## src/rtl/ppu_bg_shifter.sv

```systemverilog
// ppu_bg_shifter -- background pixel shifter for the PPU.
//
// Takes fetched tile rows (BPP bitplanes + palette attribute) through a
// valid/ready handshake into a one-entry staging buffer. It then shifts them
// out one pixel every (scalex+1) clocks, with fine horizontal scroll on the
// first tile of a line, optional horizontal flip, and underrun reporting.
//
// Optional feature macro: PPU_BGSHIFT_FLIP_EN
//   defined     -> tile_flip mirrors each plane when the tile is accepted
//   not defined -> tile_flip is ignored and tiles are stored unmodified
//
// Ports (all on the rising edge of clk_25mhz):
//   rst          synchronous active-high reset
//   enable       visible span of a scanline
//   scalex       pixel hold is scalex+1 clocks, sampled at pixel boundaries
//   fine_x       pixels of the first tile to skip, sampled on line start
//   tile_valid / tile_ready / tile_planes / tile_attr / tile_flip
//                tile handshake from the background fetcher
//   pixel_out    {attr, plane[BPP-1] bit .. plane[0] bit}, registered
//   pixel_valid  pixel_out holds a real pixel
//   underrun     one-cycle pulse per pixel period with no tile available

// One bitplane: staging row plus active shift register.
module ppu_bg_plane #(
  parameter int TILE_W = 8,
  parameter int XW     = 3
) (
  input  logic              clk_25mhz,
  input  logic              rst,
  input  logic              flush,
  input  logic              accept,
  input  logic [TILE_W-1:0] din,
  input  logic              load,
  input  logic [XW-1:0]     pre_shift,
  input  logic              shift,
  output logic              msb_nxt
);
  logic [TILE_W-1:0] stage_q, act_q, act_d;

  always_comb begin
    act_d = act_q;
    if (flush)      act_d = '0;
    else if (load)  act_d = stage_q << pre_shift;
    else if (shift) act_d = act_q << 1;
  end

  // The output register samples the next active state so that the first
  // pixel appears one cycle after the line-start cycle.
  assign msb_nxt = act_d[TILE_W-1];

  always_ff @(posedge clk_25mhz) begin
    if (rst) begin
      stage_q <= '0;
      act_q   <= '0;
    end else begin
      act_q <= act_d;
      if (flush)       stage_q <= '0;
      else if (accept) stage_q <= din;
    end
  end
endmodule

module ppu_bg_shifter #(
  parameter  int BPP     = 2,
  parameter  int TILE_W  = 8,
  parameter  int SCALE_W = 2,
  parameter  int PAL_W   = 2,
  localparam int XW      = $clog2(TILE_W)
) (
  input  logic                  clk_25mhz,
  input  logic                  rst,
  input  logic                  enable,
  input  logic [SCALE_W-1:0]    scalex,
  input  logic [XW-1:0]         fine_x,
  input  logic                  tile_valid,
  output logic                  tile_ready,
  input  logic [BPP*TILE_W-1:0] tile_planes,
  input  logic [PAL_W-1:0]      tile_attr,
  input  logic                  tile_flip,
  output logic [PAL_W+BPP-1:0]  pixel_out,
  output logic                  pixel_valid,
  output logic                  underrun
);
  localparam logic [XW:0] TILE_CNT = (XW+1)'(TILE_W);

  logic               en_d, line_start, running, flush, accept, boundary;
  logic               stage_full, act_loaded, act_loaded_d;
  logic [PAL_W-1:0]   stage_attr, act_attr, attr_d;
  logic [XW:0]        pix_cnt, pix_d;
  logic [SCALE_W-1:0] scale_cnt, scale_d;
  logic               do_load, do_shift, valid_d;
  logic [XW-1:0]      pre_shift;
  logic [BPP-1:0]     msb_nxt;

  assign line_start = enable & ~en_d;
  assign running    = enable & en_d;
  assign flush      = ~enable & en_d;
  assign tile_ready = ~stage_full & ~rst & ~flush;
  assign accept     = tile_valid & tile_ready;
  assign boundary   = line_start | (running & (scale_cnt == '0));

  for (genvar p = 0; p < BPP; p++) begin : g_plane
    logic [TILE_W-1:0] raw, din;
    assign raw = tile_planes[p*TILE_W +: TILE_W];
`ifdef PPU_BGSHIFT_FLIP_EN
    logic [TILE_W-1:0] rev;
    always_comb begin
      for (int i = 0; i < TILE_W; i++) rev[i] = raw[TILE_W-1-i];
    end
    assign din = tile_flip ? rev : raw;
`else
    assign din = raw;
`endif
    ppu_bg_plane #(.TILE_W(TILE_W), .XW(XW)) u_plane (
      .clk_25mhz (clk_25mhz),
      .rst       (rst),
      .flush     (flush),
      .accept    (accept),
      .din       (din),
      .load      (do_load),
      .pre_shift (pre_shift),
      .shift     (do_shift),
      .msb_nxt   (msb_nxt[p])
    );
  end

`ifndef PPU_BGSHIFT_FLIP_EN
  logic unused_flip;
  assign unused_flip = tile_flip;
`endif

  // Next-state for the active side. Staging never feeds active in the
  // cycle it is written, so a load always uses the registered stage_full.
  always_comb begin
    do_load      = 1'b0;
    do_shift     = 1'b0;
    pre_shift    = '0;
    act_loaded_d = act_loaded;
    attr_d       = act_attr;
    pix_d        = pix_cnt;
    scale_d      = scale_cnt;
    if (line_start) begin
      scale_d = scalex;
      if (stage_full) begin
        do_load      = 1'b1;
        pre_shift    = fine_x;
        act_loaded_d = 1'b1;
        attr_d       = stage_attr;
        pix_d        = TILE_CNT - {1'b0, fine_x};
      end else begin
        act_loaded_d = 1'b0;
        pix_d        = '0;
      end
    end else if (running) begin
      if (scale_cnt != '0) begin
        scale_d = scale_cnt - SCALE_W'(1);
      end else begin
        scale_d = scalex;
        if (act_loaded && pix_cnt != (XW+1)'(1)) begin
          do_shift = 1'b1;
          pix_d    = pix_cnt - (XW+1)'(1);
        end else if (stage_full) begin
          // Tile exhausted (or recovering from underrun): refill unshifted.
          do_load      = 1'b1;
          act_loaded_d = 1'b1;
          attr_d       = stage_attr;
          pix_d        = TILE_CNT;
        end else begin
          act_loaded_d = 1'b0;
          pix_d        = '0;
        end
      end
    end else begin
      // Blank (including the flush cycle): everything parks at zero.
      act_loaded_d = 1'b0;
      attr_d       = '0;
      pix_d        = '0;
      scale_d      = '0;
    end
  end

  assign valid_d = enable & act_loaded_d;

  always_ff @(posedge clk_25mhz) begin
    if (rst) begin
      en_d        <= 1'b0;
      stage_full  <= 1'b0;
      stage_attr  <= '0;
      act_loaded  <= 1'b0;
      act_attr    <= '0;
      pix_cnt     <= '0;
      scale_cnt   <= '0;
      pixel_out   <= '0;
      pixel_valid <= 1'b0;
      underrun    <= 1'b0;
    end else begin
      en_d        <= enable;
      act_loaded  <= act_loaded_d;
      act_attr    <= attr_d;
      pix_cnt     <= pix_d;
      scale_cnt   <= scale_d;
      pixel_valid <= valid_d;
      pixel_out   <= valid_d ? {attr_d, msb_nxt} : '0;
      underrun    <= enable & boundary & ~act_loaded_d;
      if (flush) begin
        stage_full <= 1'b0;
        stage_attr <= '0;
      end else if (accept) begin
        stage_full <= 1'b1;
        stage_attr <= tile_attr;
      end else if (do_load) begin
        stage_full <= 1'b0;
      end
    end
  end
endmodule

```

## config.mk

```make
export PLATFORM = asap7
export DESIGN_NAME = ppu_bg_shifter
export DESIGN_NICKNAME = d
export VERILOG_FILES = /design/src/rtl/ppu_bg_shifter.sv
export SDC_FILE = /design/constraint.sdc
export NUM_CORES = 1
export LEC_CHECK = 0
export BUFFER_PORTS_ARGS = -buffer_cell BUFx2_ASAP7_75t_R
export CORE_MARGIN = 2
export CORE_UTILIZATION = 35
export CORNER = BC
export DETAILED_ROUTE_END_ITERATION = 12
export GPL_TIMING_DRIVEN = 0
export HOLD_SLACK_MARGIN = 5.0
export PLACE_DENSITY = 0.63
export SYNTH_ARGS = -nofsm -noshare
export SYNTH_HDL_FRONTEND = slang
export SYNTH_HIERARCHICAL = 1
export SYNTH_MINIMUM_KEEP_SIZE = 0
export SYNTH_SLANG_ARGS = --single-unit
```

## constraint.sdc

```tcl
# times in ps, capacitances in fF
create_clock -name clk_25mhz -period 270 [get_ports clk_25mhz]
set_clock_uncertainty 20 [all_clocks]
set_input_delay 13.5 -clock clk_25mhz [delete_from_list [all_inputs] [get_ports clk_25mhz]]
set_output_delay 13.5 -clock clk_25mhz [all_outputs]
set_load 2 [all_outputs]
```

==> results.py <==
metrics = {
    "worst_setup_path": {
        "max_stage_delay_ps": 53,
        "crit_family": "compound AO/OA/AOI/OAI gates",
        "cp_max_fo": 8,
        "path_class": "reg -> reg",
        "cp.required_ps": 287,
        "cpMaxStageDelayCell": "DFFHQNx1",
        "crit_path_start_kind": "flip-flop",
        "crit_buf_inv": 0,
        "crit_arrival_ps": 278,
        "cp_common_cell": "OA31x2",
        "cp_cell_sequence": "NAND2x1, OA31x2, OAI21x1, AND3x2, AND3x1, OA211x2, AO21x1, OA31x2, AND2x2",
        "cp-end-kind": "flip-flop",
    },
    "global_routing": {
        "grt_use_total_pct": 5.39,
        "first_global_vias": 3558,
        "grt_pass1_wl_um": 1650,
        "grt_max_degree": 15,
        "grt.overflow.total": 0,
    },
    "synth": {
        "syn-mean-instance-area_um2": 0.123,
        "seq_area_frac_synth_pct": 33.1,
        "yosysUniqueCellTypes": 33,
        "syn_inst": 358,
        "syn_nets": 386,
        "synthTopCellsByArea": "DFFHQNx1 33%, OA211x2 12%, NAND2x1 8.0%",
        "synth_top_area_share_pct": 33.1,
        "yosys.area.top_type": "DFFHQNx1",
        "ys_async_sr_fraction_pct": 0,
        "ys_warn_count": 34,
        "synth_commonest_cells": "50 x DFFHQNx1, 45 x OA211x2, 40 x NAND2x1",
        "synthFlopType": "DFFHQNx1",
        "yosysMostFrequentCell": "DFFHQNx1",
        "syn_area_um2": 44.0,
        "ys_ff_latch": 50,
    },
    "power": {
        "finalPower_w": 0.000607,
        "swShare_pct": 28.5,
        "p_per_area_mw_per_mm2": 10800,
        "p_leak_nw": 37.6,
        "internal_power_w": 0.000434,
        "clock_power_share_pct": 24.4,
        "combPwrFrac_pct": 24.7,
        "power.share.sequential_pct": 50.9,
        "p_switching_w": 0.000173,
        "ir_drop_mv": 3.58,
    },
    "outcome": {
        "status": "finished clean",
    },
    "placement": {
        "io_buffers": 32,
        "dp_hpwl_um": 684,
        "place_inst": 470,
        "place.gp.congestion": 0.558,
        "placed_area_um2": 48.7,
    },
    "floorplanning": {
        "rows": 40,
        "io_pins": 35,
        "die_h_um": 15.2,
        "die-width_um": 15.2,
        "core_area_um2": 120,
        "start_util_pct": 36.6,
        "die-area_um2": 231,
    },
    "layout": {
        "final_cells": 571,
        "fill_cells": 602,
        "fin_area_um2": 56.5,
        "area_growth_syn_to_layout_pct": 28.4,
        "drive_gt1_share_pct": 53.8,
        "finalNetCount": 519,
        "antenna_cells": 0,
        "utilization_pct": 47.0,
    },
    "timing": {
        "relSlewSlack_pct": 83.8,
        "fmax_mhz": 3830,
        "worst_slew_pin_slew_ps": 51.8,
        "maxSlewViolCount": 0,
        "finalCriticalPeriod_ps": 261,
        "grt_setup_unrepaired": "no",
        "setup_viol": 0,
        "fin_crit_sh_pct": 96.7,
        "hold_viol_final": 0,
    },
    "clock_network": {
        "cts_buffer_depth": 2,
        "clk_pin_slew_worst_paths_ps": 20,
        "clock-sinks": 50,
        "htreeDepth": 2,
        "numCtsBuffers": 5,
        "cts_tree": "built",
        "root_buffer": "BUFx4",
        "clkLatencyLatePin_ps": 44,
    },
    "drt": {
        "drtIter0Drc": 83,
        "routed_wl_um": 1010,
        "first_pass_iters": 3,
        "vias": 3748,
        "wl_per_cell_um": 1.77,
        "route.detailed.drc": 0,
        "viasPerCell": 6.56,
        "ant_nets": 0,
    },
    "hold_path": {
        "hold_path.class": "in -> reg",
    },
    "flow_run": {
        "max-cap-violations": 0,
    },
}
flip-flops by register name, summed over array words and instances, names as in the netlist:
name                     flops
g_plane.u_plane/act_q       16
stage_attr                   2
stage_full                   1
underrun                     1
scale_cnt                    2
g_plane.u_plane/stage_q     16
pix_cnt                      4
en_d                         1
pixel_out                    4
act_attr                     2
pixel_valid                  1
placed cells by master, fill, tap and decap left out, drive strengths merged:
cell type	count
NOR2	11
OAI21	10
XNOR2	1
XOR2	1
AO21	28
NAND3	1
OA21	13
DFFHQN	50
BUF	150
AO33	2
NAND2	40
OA33	2
AOI211	4
OR3	13
AND2	27
AND3	12
AOI21	9
AO22	2
AO32	2
OA211	45
OA31	5
AOI221	1
OR2	4
INV	47
AO221	1
OR4	5
AND4	5
worst paths after layout:
check             depth (start not counted)                                startpoint                                        to  slack (ps)
setup reg to reg                          9                   pix_cnt[2]$_SDFFE_PP0P_                   pixel_out[1]$_SDFF_PP0_           9
hold reg to reg                           2  g_plane[0].u_plane/act_q[0]$_SDFFE_PP0P_  g_plane[0].u_plane/act_q[0]$_SDFFE_PP0P_          25
hold / removal                            4                                 fine_x[0]                   pix_cnt[0]$_SDFFE_PP0P_           8
setup / recovery                          9                   pix_cnt[2]$_SDFFE_PP0P_                   pixel_out[1]$_SDFF_PP0_           9
repair_timing:
action,in CTS,in global routing
resized for setup,3,2
endpoints found under the setup margin,2,5
hold endpoints to repair,44,0
hold buffers,93,0
setup buffers,1,0
final cells by class:
cell class | instances | area [um^2] | area share [%]
Buffer | 18 | 1.90 | 3.36
Clock buffer | 6 | 0.627 | 1.11
Clock inverter | 1 | 0.0729 | 0.129
Inverter | 46 | 2.16 | 3.82
Multi-Input combinational cell | 244 | 25.6 | 45.3
Sequential cell | 50 | 14.6 | 25.8
Tap cell | 80 | 2.33 | 4.13
Timing Repair Buffer | 126 | 9.20 | 16.3
stage by stage:
stage	worst slack, ps	hold WS [ps]	setup TNS [ps]
floorplan	5.77	-9.82	0
global placement	-14.2	15.4	-27.5
detailed placement	-15.0	15.4	-27.6
CTS	5.21	5.71	0
global route	0.631	6.89	0
finish	8.83	7.94	0
layer usage:
metal / wire length (um) / up-vias / track usage, %
M1: - / 1520 / -
M2: 408 / 2041 / 11.8
M3: 497 / 158 / 10.9
M4: 55 / 29 / 1.43
M5: 52 / 0 / 2.15
M6: 0 / 0 / 0
M7: 0 / - / 0
power by group through the flow:
stage | combinational, W | sequential [W] | clock [W]
5_1_grt | 0.000157 | 0.000310 | 0.000157
3_5_place_dp | 0.000115 | 0.000321 | 0
6_report | 0.000150 | 0.000309 | 0.000148
3_3_place_gp | 0.000115 | 0.000320 | 0
2_1_floorplan | 0.0000949 | 0.000319 | 0
4_1_cts | 0.000147 | 0.000309 | 0.000151
cells by family (layout without fill, tap and decap cells):
logic type             after synthesis  in the layout  synth area share (%)
AND/OR/NAND/NOR                    118            118                  24.0
AO/OA/AOI/OAI                      124            124                  32.9
flip-flops                          50             50                  33.1
buffers and inverters               64            197                  9.21
XOR/XNOR                             2              2                 0.729
tightest hold or removal path, stage by stage:
cell and delay [ps]:
BUFx2 10, BUFx2 17, AO221x1 20, OA211x2 24
Power figures use the tool's default switching activity.
